[config.mk]
export PLATFORM = ihp-sg13g2
export DESIGN_NAME = stream_serializer
export DESIGN_NICKNAME = d
export VERILOG_FILES = /design/src/rtl/stream_serializer_pkg.sv /design/src/rtl/stream_serializer.sv
export SDC_FILE = /design/constraint.sdc
export NUM_CORES = 1
export LEC_CHECK = 0
export BUFFER_PORTS_ARGS = -buffer_cell sg13g2_buf_2
export CAP_MARGIN = 20
export CORE_MARGIN = 20
export CORE_UTILIZATION = 59
export CTS_CLUSTER_DIAMETER = 50
export CTS_CLUSTER_SIZE = 8
export DETAILED_ROUTE_END_ITERATION = 16
export PLACE_DENSITY = 0.95
export RECOVER_POWER = 100
export SYNTH_ARGS = -nofsm -noshare
export SYNTH_HDL_FRONTEND = slang
export SYNTH_SLANG_ARGS = --single-unit
[constraint.sdc]
create_clock -name clk -period 1.94 [get_ports clk]
set_input_delay 0.097 -clock clk [delete_from_list [all_inputs] [get_ports clk]]
set_output_delay 0.097 -clock clk [all_outputs]
set_load 0.05 [all_outputs]
[src/rtl/stream_serializer_pkg.sv]
// Shared helpers for the wide-to-narrow stream serializer.
// Only index-width sizing lives here; everything else is local to the block.
package stream_serializer_pkg;

    // Chunk index width for a given ratio; never narrower than one bit.
    function automatic int idx_width(input int ratio);
        return (ratio > 1) ? $clog2(ratio) : 1;
    endfunction

endpackage

[src/rtl/stream_serializer.sv]
// Wide-to-narrow valid/ready serializer: holds one input word and emits it
// as InWidth/OutWidth chunks, accepting the next word with the last chunk.
module stream_serializer
    import stream_serializer_pkg::*;
#(
    parameter int InWidth  = 32,
    parameter int OutWidth = 8,
    parameter bit MsbFirst = 1'b0
) (
    input  logic                clk,
    input  logic                rst,
    input  logic                din_valid,
    output logic                din_ready,
    input  logic [InWidth-1:0]  din_data,
    output logic                dout_valid,
    input  logic                dout_ready,
    output logic [OutWidth-1:0] dout_data,
    output logic                dout_last
);

    localparam int Ratio = InWidth / OutWidth;
    localparam int IdxW  = idx_width(Ratio);

    generate
        if ((InWidth % OutWidth) != 0 || Ratio < 1) begin : g_bad_ratio
            $error("stream_serializer: InWidth must be a positive multiple of OutWidth");
        end
    endgenerate

    logic [InWidth-1:0]  r_word;
    logic [IdxW-1:0]     r_idx;
    logic                r_valid;
    logic                w_last;
    logic                w_load;
    logic [OutWidth-1:0] w_data;

    assign w_last     = r_valid && (r_idx == IdxW'(Ratio - 1));
    assign din_ready  = !rst && (!r_valid || (dout_ready && w_last));
    assign w_load     = din_valid && din_ready;
    assign dout_valid = r_valid;
    assign dout_last  = w_last;
    assign dout_data  = w_data;

    // Unrolled mux keeps every part-select constant; chunk order flips with MsbFirst.
    always_comb begin
        w_data = '0;
        for (int c = 0; c < Ratio; c++) begin
            if (r_idx == IdxW'(c)) begin
                w_data = r_word[((MsbFirst != 1'b0) ? (Ratio - 1 - c) : c) * OutWidth +: OutWidth];
            end
        end
    end

    // NOTE: state uses non-blocking assignments so every reader sees pre-edge values.
    always_ff @(posedge clk) begin
        if (rst) begin
            r_word  <= '0;
            r_idx   <= '0;
            r_valid <= 1'b0;
        end else if (w_load) begin
            // Covers both an idle load and the same-cycle handoff on the last chunk.
            r_word  <= din_data;
            r_idx   <= '0;
            r_valid <= 1'b1;
        end else if (r_valid && dout_ready) begin
            if (w_last) begin
                r_idx   <= '0;
                r_valid <= 1'b0;
            end else begin
                r_idx   <= r_idx + 1'b1;
            end
        end
    end

endmodule

[ihp-sg13g2_excerpts/config.mk]
# Excerpt of ihp-sg13g2/config.mk
# A value set with ?= is a default, which the design's own settings replace.
export DONT_USE_CELLS += \
sg13g2_lgcp_1 \
sg13g2_sighold \
sg13g2_slgcp_1 \
sg13g2_dfrbp_2
export CORE_MARGIN ?= 17.5
export PLACE_DENSITY ?= 0.65
export MIN_ROUTING_LAYER    ?= Metal2
export MAX_ROUTING_LAYER    ?= Metal5
[ihp-sg13g2_excerpts/tech.lef]
# Excerpt of ihp-sg13g2/lef/sg13g2_tech.lef
LAYER Metal1
  TYPE ROUTING ;
  DIRECTION HORIZONTAL ;
  PITCH 0.42 ;
  WIDTH 0.16 ;
END Metal1
LAYER Metal2
  TYPE ROUTING ;
  DIRECTION VERTICAL ;
  PITCH 0.48 ;
  WIDTH 0.20 ;
END Metal2
LAYER Metal3
  TYPE ROUTING ;
  DIRECTION HORIZONTAL ;
  PITCH 0.42 ;
  WIDTH 0.20 ;
END Metal3
LAYER Metal4
  TYPE ROUTING ;
  DIRECTION VERTICAL ;
  PITCH 0.48 ;
  WIDTH 0.20 ;
END Metal4
LAYER Metal5
  TYPE ROUTING ;
  DIRECTION HORIZONTAL ;
  PITCH 0.42 ;
  WIDTH 0.20 ;
END Metal5
# Excerpt of ihp-sg13g2/lef/sg13g2_stdcell.lef
SITE CoreSite
  CLASS CORE ;
  SIZE 0.48 BY 3.78 ;
END CoreSite
[ihp-sg13g2_excerpts/setRC.tcl]
# Excerpt of ihp-sg13g2/setRC.tcl
# kohm/um and pF/um, for estimates until the routed wires are extracted.
set_layer_rc -layer Metal2 -resistance 2.53519E-03 -capacitance 1.69121E-04
set_layer_rc -layer Metal3 -resistance 1.54329E-03 -capacitance 1.82832E-04
set_layer_rc -layer Metal4 -resistance 6.31424E-04 -capacitance 1.66454E-04
set_layer_rc -layer Metal5 -resistance 6.84051E-04 -capacitance 8.57431E-05
set_wire_rc -signal -resistance 2.07259E-03 -capacitance 1.73072E-04
set_wire_rc -clock -resistance 2.48603E-03 -capacitance 1.44812E-04
[ihp-sg13g2_excerpts/cells.lib]
/* Parts of the Liberty data used for synthesis and timing (excerpt, values as in the source).
   Cells: for some kinds of gate, the type with the most total area after synthesis. Some cells of
   the worst setup path after layout are included. Delay tables are given for some arcs of that
   path, cut to the rows and columns near its slews and loads. Where several tables fit an arc's
   edges, the slowest sets its delay; tables that set no delay on this path are left out. Further
   tables are examples, with their first few index points only. Other cells, attributes and tables
   are omitted. */
/* ihp-sg13g2/lib/sg13g2_stdcell_typ_1p20V_25C.lib */
library (sg13g2_stdcell_typ_1p20V_25C) {
  delay_model : table_lookup;
  capacitive_load_unit (1,pf);
  leakage_power_unit : "1pW";
  time_unit : "1ns";
  voltage_unit : "1V";
  input_threshold_pct_fall : 50;
  input_threshold_pct_rise : 50;
  nom_temperature : 25;
  nom_voltage : 1.2;
  output_threshold_pct_fall : 50;
  output_threshold_pct_rise : 50;
  slew_lower_threshold_pct_fall : 20;
  slew_lower_threshold_pct_rise : 20;
  slew_upper_threshold_pct_fall : 80;
  slew_upper_threshold_pct_rise : 80;
  operating_conditions (sg13g2_stdcell_typ_1p20V_25C) {
    process : 1;
    temperature : 25;
    voltage : 1.2;
  }
  lu_table_template (TIMING_DELAY_7x7ds1) {
    variable_1 : input_net_transition;
    variable_2 : total_output_net_capacitance;
  }
  power_lut_template (passive_POWER_7x1ds1) {
    variable_1 : input_transition_time;
  }
  cell (sg13g2_a21o_1) {
    area : 12.7008;
    cell_leakage_power : 158.296;
    pin (X) {
      direction : "output";
      function : "((A1*A2)+B1)";
    }
    pin (A1) {
      direction : "input";
      capacitance : 0.00271758;
    }
    pin (A2) {
      direction : "input";
      capacitance : 0.00280734;
    }
    pin (B1) {
      direction : "input";
      capacitance : 0.00263163;
    }
  }
  cell (sg13g2_buf_1) {
    area : 7.2576;
    cell_leakage_power : 110.317;
    pin (X) {
      direction : "output";
      function : "A";
      timing () {
        related_pin : "A";
        timing_sense : positive_unate;
        timing_type : combinational;
        cell_rise (TIMING_DELAY_7x7ds1) {
          index_1 ("0.0966, 0.174");
          index_2 ("0.0234, 0.039, 0.0648");
          values ( \
            "0.149228, 0.192875, 0.26469", \
            "0.170779, 0.214343, 0.286279" \
          );
        }
        cell_fall (TIMING_DELAY_7x7ds1) {
          index_1 ("0.0186, 0.0966");
          index_2 ("0.039, 0.0648");
          values ( \
            "0.142774, 0.200168", \
            "0.177085, 0.234525" \
          );
        }
      }
    }
    pin (A) {
      direction : "input";
      capacitance : 0.00226339;
    }
  }
  cell (sg13g2_dfrbpq_1) {
    area : 48.9888;
    cell_leakage_power : 510.516;
    pin (Q) {
      direction : "output";
      function : "IQ";
      timing () {
        related_pin : "CLK";
        timing_sense : non_unate;
        timing_type : rising_edge;
        cell_rise (TIMING_DELAY_7x7ds1) {
          index_1 ("0.0186, 0.0966, 0.174");
          index_2 ("0.001, 0.0234, 0.039");
          values ( \
            "0.156312, 0.221556, 0.264872", \
            "0.193883, 0.259702, 0.303134", \
            "0.219552, 0.28525, 0.328671" \
          );
        }
      }
    }
    pin (CLK) {
      direction : "input";
      capacitance : 0.00276968;
      internal_power () {
        rise_power (passive_POWER_7x1ds1) {
          index_1 ("0.0186, 0.0966, 0.174");
          values ( \
            "0.0110468, 0.0106605, 0.0106869" \
          );
        }
      }
    }
    pin (D) {
      direction : "input";
      capacitance : 0.00141962;
    }
    pin (RESET_B) {
      direction : "input";
      capacitance : 0.00508666;
    }
    ff (IQ,IQN) {
      clear : "RESET_B'";
      clocked_on : "CLK";
      next_state : "D";
    }
  }
  cell (sg13g2_mux4_1) {
    area : 38.1024;
    cell_leakage_power : 464.975;
    pin (X) {
      direction : "output";
      function : "(A0*(!S0*!S1))+(A1*(S0*!S1))+(A2*(!S0*S1))+(A3*(S0*S1))";
      timing () {
        related_pin : "S0";
        timing_sense : negative_unate;
        timing_type : combinational;
        when : "(A2 * !A3 * S1)";
        cell_fall (TIMING_DELAY_7x7ds1) {
          index_1 ("0.174, 0.3294");
          index_2 ("0.001, 0.0234, 0.039");
          values ( \
            "0.259685, 0.3404, 0.380296", \
            "0.296848, 0.377372, 0.417106" \
          );
        }
      }
    }
    pin (A0) {
      direction : "input";
      capacitance : 0.0027824;
    }
    pin (A1) {
      direction : "input";
      capacitance : 0.00275974;
    }
    pin (A2) {
      direction : "input";
      capacitance : 0.00278105;
    }
    pin (A3) {
      direction : "input";
      capacitance : 0.00284281;
    }
    pin (S0) {
      direction : "input";
      capacitance : 0.00824878;
    }
    pin (S1) {
      direction : "input";
      capacitance : 0.00501805;
    }
  }
  cell (sg13g2_nand3b_1) {
    area : 12.7008;
    cell_leakage_power : 134.524;
    pin (Y) {
      direction : "output";
      function : "!(!A_N*B*C)";
    }
    pin (A_N) {
      direction : "input";
      capacitance : 0.00222256;
    }
    pin (B) {
      direction : "input";
      capacitance : 0.00297309;
    }
    pin (C) {
      direction : "input";
      capacitance : 0.00298984;
    }
  }
}
# == Yosys cells after proc, flatten, opt, wreduce, memory -nomap -nowiden ==
# Index checks and enable logic that the tools add are counted.
# word_totals
out_inout_bits,11
in_bits,36
elab_cells,28
regBits,35
# op_classes
n_reduce_logical,13
mux,8
add_sub_neg,1
eq_ne,3
# op_table
op,count
two-way mux 8 bit,4
logical AND 1 bit,5
"== test 2 bit, second input constant",2
nonzero test 2 bit,2
two-way mux 1 bit,3
"adder 2 x 1 -> 2 bit, second input constant",1
"== test 2 x 1 -> 1 bit, second input constant",1
logical NOT 1 bit,2
logical NOT 2 bit,1
two-way mux 2 bit,1
AND reduction 2 bit,1
OR reduction 2 bit,1
logical OR 1 bit,1

# == Depth between registers and ports, before layout ==
# depth
ltp_word,8
ltp_mapped,5
ltp_nobuf,3

# == Worst setup path before layout ==
# Ideal clock, no wire load.
# synth_timing
path_type,reg-to-reg
from,"register r_valid, in the netlist dout_valid"
to,register r_word[24]
path_stages_with_launch,6
setup_ns,0.117
t_arrival_ns,0.914
path_buffers,2
synth_period_minus_slack_ns,1.030
setup_slack_ns,0.910
t_required_ns,1.823
cell_sequence,dfrbpq_1 > buf_1 > nor2b_1 > nor3_2 > buf_8 > a21o_1
# synth_between
elab_chain_len,5
word_cells_on_any_way,6
classes_between,reduce/logical (6)
# synth_lines
element,line,source
start: declaration,stream_serializer.sv:32,logic r_valid;
start signal: assignment,stream_serializer.sv:59,r_valid <= 1'b0;
start signal: assignment,stream_serializer.sv:64,r_valid <= 1'b1;
start signal: assignment,stream_serializer.sv:68,r_valid <= 1'b0;
logical AND 1 bit,stream_serializer.sv:37,assign w_last = r_valid && (r_idx == IdxW'(Ratio - 1));
logical AND 1 bit,stream_serializer.sv:38,assign din_ready = !rst && (!r_valid || (dout_ready && w_last));
logical OR 1 bit *,stream_serializer.sv:38,
logical AND 1 bit *,stream_serializer.sv:38,
logical AND 1 bit *,stream_serializer.sv:39,assign w_load = din_valid && din_ready;
end signal: assignment,stream_serializer.sv:62,r_word <= din_data;
end: declaration,stream_serializer.sv:30,logic [InWidth-1:0] r_word;
# Mark *: on every way between the ends. The rest lies on a longest branch, timed or not.
# A chain may end at the register's enable or synchronous reset.

# == Final worst setup path ==
# layout_timing
from,register r_idx[1]
to,output dout_data[0]
# layout_between
elab_chain_len,5
word_cells_on_any_way,8
classes_between,eq/ne (3); mux (4); reduce/logical (1)
# layout_lines
element,line,source
start: declaration,stream_serializer.sv:31,logic [IdxW-1:0] r_idx;
start signal: assignment,stream_serializer.sv:70,r_idx <= r_idx + 1'b1;
logical NOT 2 bit,stream_serializer.sv:48,if (r_idx == IdxW'(c)) begin
two-way mux 8 bit (3 in a row),stream_serializer.sv:48,
two-way mux 8 bit *,stream_serializer.sv:48,
end: declaration,stream_serializer.sv:17,"output logic [OutWidth-1:0] dout_data,"
# Marks and branches as above.

# == Cells and area after synthesis, for the excerpt's cell types ==
# synth_cell_usage
lib_cell,count,area_um2
dfrbpq_1,35,1714.6
nand3b_1,33,419.1
a21o_1,32,406.4
mux4_1,8,304.8
buf_1,16,116.1
other types (16),57,595.1
all cells,181,3556.2

# == Cell delays on the worst setup path of the routed design ==
# Loads are pin plus wire capacitance. Wire resistance can move a delay away from a plain table lookup.
# layout_launch
path_type,reg-to-output
launch_clk_at_ns,0.2206
# layout_arcs
lib_cell,pins,edges,wire_delay_in_ns,in_slew_ns,output_load_pF,cell_delay_ns,out_arrival_ns
dfrbpq_1,CLK -> Q,rise -> rise,0.0000,0.0399,0.0242,0.2338,0.4545
buf_1,A -> X,rise -> rise,0.0002,0.1040,0.0301,0.1697,0.6244
buf_1,A -> X,rise -> rise,0.0005,0.1285,0.0518,0.2369,0.8618
mux4_1,S0 -> X,rise -> fall,0.0007,0.2156,0.0032,0.2774,1.1400
buf_1,A -> X,fall -> fall,0.0000,0.0414,0.0543,0.1862,1.3262
# layout_capture
t_arrival_ns,1.3269
t_required_ns,1.8430
setup_slack_ns,0.5161

==> flow_metrics.env <==
export IMPL_outcome="completed"
export IMPL_drive_above_1_share=0.157
export IMPL_synth_seq_cells=35
export IMPL_first_iter_violations=170
export IMPL_p_comb_frac=0.111
export IMPL_viasPerCell=5.83
export IMPL_core_mm2=0.00555
export IMPL_antenna_cells=0
export IMPL_max_freq_mhz=702
export IMPL_power_switching_uw=282
export IMPL_grt_usage=0.0725
export IMPL_path_clk_slew_ns=0.04
export IMPL_firstDrtPassIters=4
export IMPL_die_h_um=118
export IMPL_p_seq_frac=0.665
export IMPL_grt_max_degree=9
export IMPL_crit_path_end_kind="output pin"
export IMPL_nets=314
export IMPL_drcViolationCount=0
export IMPL_irDropWorstVdd_uv=8660
export IMPL_wl_per_cell_um=24.4
export IMPL_drv_fanout=0
export IMPL_critPathSlowestCell="mux4_1"
export IMPL_post_cts_resize_count=0
export IMPL_worstSkewPairLatency_ns=0.22
export IMPL_rrSetupSlack_ns=0.63
export IMPL_layout_setup_ws_ns=0.516
export IMPL_synth_distinct_cells=21
export IMPL_taps=0
export IMPL_clockBufferDepth=2
export IMPL_powerDensity_mw_per_mm2=361
export IMPL_power_mw=1.56
export IMPL_root_buffer="buf_4"
export IMPL_die_area_mm2=0.0138
export IMPL_p_leak_nw=99.2
export IMPL_metal4_length_um=237
export IMPL_cts_tree="done"
export IMPL_die_w_um=118
export IMPL_finalSetupViolCount=0
export IMPL_grt_pass1_vias=1723
export IMPL_fin_util=0.779
export IMPL_path_cells="buf_1 > buf_1 > mux4_1 > buf_1"
export IMPL_grt_overflow_total=0
export IMPL_wl_metal2_um=3860
export IMPL_finClkSkew_ns=0.00347
export IMPL_antenna_left=0
export IMPL_port_buffers=46
export IMPL_synth_main_ff_cell="dfrbpq_1"
export IMPL_netlist_area_mm2=0.00356
export IMPL_antenna_found_initial=0
export IMPL_crit_required_ns=1.84
export IMPL_cts_setup_buffers=0
export IMPL_synth_area_leaders="dfrbpq_1 (48%), nand3b_1 (12%), a21o_1 (11%)"
export IMPL_slew_headroom=0.847
export IMPL_critPathTopFamily="buffers and inverters"
export IMPL_drv_slew=0
export IMPL_yosysTopAreaCellShare=0.482
export IMPL_critPathLaunchType="register"
export IMPL_cts_num_sinks=35
export IMPL_routed_wl_um=6850
export IMPL_synth_seq_area_share=0.482
export IMPL_io_pins=47
export IMPL_setup_tns_ns=0
export IMPL_path_class="reg -> out"
export IMPL_hold_viol_final=0
export IMPL_numCtsBuffers=9
export IMPL_critPathBufInv=3
export IMPL_synth_avg_cell_area_um2=19.6
export IMPL_max_cap_viol_count=0
export IMPL_pre_cts_slack_ns=0.788
export IMPL_switching_share=0.180
export IMPL_min_period_ns=1.42
export IMPL_p_clk_frac=0.225
export IMPL_critical_path_max_fanout=6
export IMPL_ctsHoldBuffers=0
export IMPL_initial_core_util=0.641
export IMPL_ctsHtreeMaxLevel=3
export IMPL_synth_warning_count=1
export IMPL_vias=1638
export IMPL_routabilityCongestion=0.503
export IMPL_rsz0062_at_grt="no"
export IMPL_worst_pin_slew_ns=0.382
export IMPL_yosysTopAreaCell="dfrbpq_1"
export IMPL_p_int_mw=1.28
export IMPL_dr_wl_metal3_um=2750
export IMPL_area_growth_pct=21.6
export IMPL_grt_pass1_wl_um=11100
export IMPL_fillCellCount=247
export IMPL_crit_top_cell="buf_1"
export IMPL_critPathMaxStageDelay_ns=0.28
export IMPL_min_path_type="in -> reg"
export IMPL_num_rows=19
export IMPL_synthCells=181
export IMPL_arrival_ns=1.33
export IMPL_place_hpwl_um=5610
export IMPL_min_period_over_period=0.734
==> layout by cell type, fill, tap and decap left out <==
master	count
mux4_1	8
and4_1	1
nor2b_1	2
nand3b_1	33
and3_1	1
nand3_1	1
a22oi_1	1
xor2_1	1
a21o_1	32
dfrbpq_1	35
nand2b_1	1
nor2_1	2
buf_1	39
buf_2	35
nand2_1	2
mux2_1	1
a21oi_1	35
inv_1	6
nor3_1	1
buf_4	9
tiehi	35
==> worst min-delay path: stages <==
cell      delay, ns
buf_2          0.06
nand3b_1       0.04
a21oi_1        0.03
a21o_1         0.07
==> kinds of logic after synthesis <==
logic type,count (synthesis),synth area share
compound gates,68,0.207
xor+xnor,1,0.00408
buf+inv,23,0.0658
flops,35,0.482
mux,9,0.0908
other cells,1,0.00204
simple gates,44,0.148
==> Yosys cell counts (all sizes together) (2+ instances only) <==
| master | number |
|---|---|
| nand2 | 2 |
| nor2b | 2 |
| dfrbpq | 35 |
| a21oi | 35 |
| a21o | 32 |
| buf | 22 |
| nand3b | 33 |
| nor2 | 2 |
| mux4 | 8 |
==> power by group through the flow <==
stage          registers [mW]  clock network (mW)  logic, mW
2_1_floorplan            1.05                   0      0.127
3_3_place_gp             1.05                   0      0.171
3_5_place_dp             1.05                   0      0.175
4_1_cts                  1.04               0.360      0.176
5_1_grt                  1.04               0.388      0.189
6_report                 1.04               0.351      0.173
==> metal layers <==
layer,vias to the layer above,track usage,part of all wire
Metal5,-,0,0.0010
Metal4,2,0.00308,0.035
Metal3,38,0.104,0.40
Metal2,737,0.195,0.56
Metal1,861,-,-
==> path summary, 6_finish.rpt <==
| check | start | endpoint | cells past startpoint |
|---|---|---|---|
| hold reg to reg | r_word[18]$_SDFFE_PP0P_ | r_word[18]$_SDFFE_PP0P_ | 1 |
| hold / removal | din_data[21] | r_word[21]$_SDFFE_PP0P_ | 4 |
| setup / recovery | r_idx[1]$_SDFFE_PP0P_ | dout_data[0] | 4 |
| setup reg to reg | r_idx[1]$_SDFFE_PP0P_ | r_word[24]$_SDFFE_PP0P_ | 5 |
==> flip-flops by register name, summed over array words and instances (netlist names) <==
| register | cells |
|---|---|
| dout_valid | 1 |
| r_idx | 2 |
| r_word | 32 |
==> layout make-up <==
type / count / area (um^2) / share of cell area
repair buffers: 74 / 601 / 0.139
flip-flops and latches: 35 / 1710 / 0.396
tie cells: 35 / 254 / 0.0587
multi-input cells: 122 / 1590 / 0.368
clock inverters: 5 / 27.2 / 0.00629
clock buffers: 9 / 131 / 0.0302
inverters: 1 / 5.44 / 0.00126
==> metrics by stage <==
stage	area, um^2	hold slack [ns]	instances
after floorplan	3800	0.260	215
after global placement	4190	0.298	267
after detailed placement	4190	0.301	267
after CTS	4350	0.0957	281
after global routing	4330	0.0899	281
final	4330	0.103	281
Power figures use the tool's default switching activity.
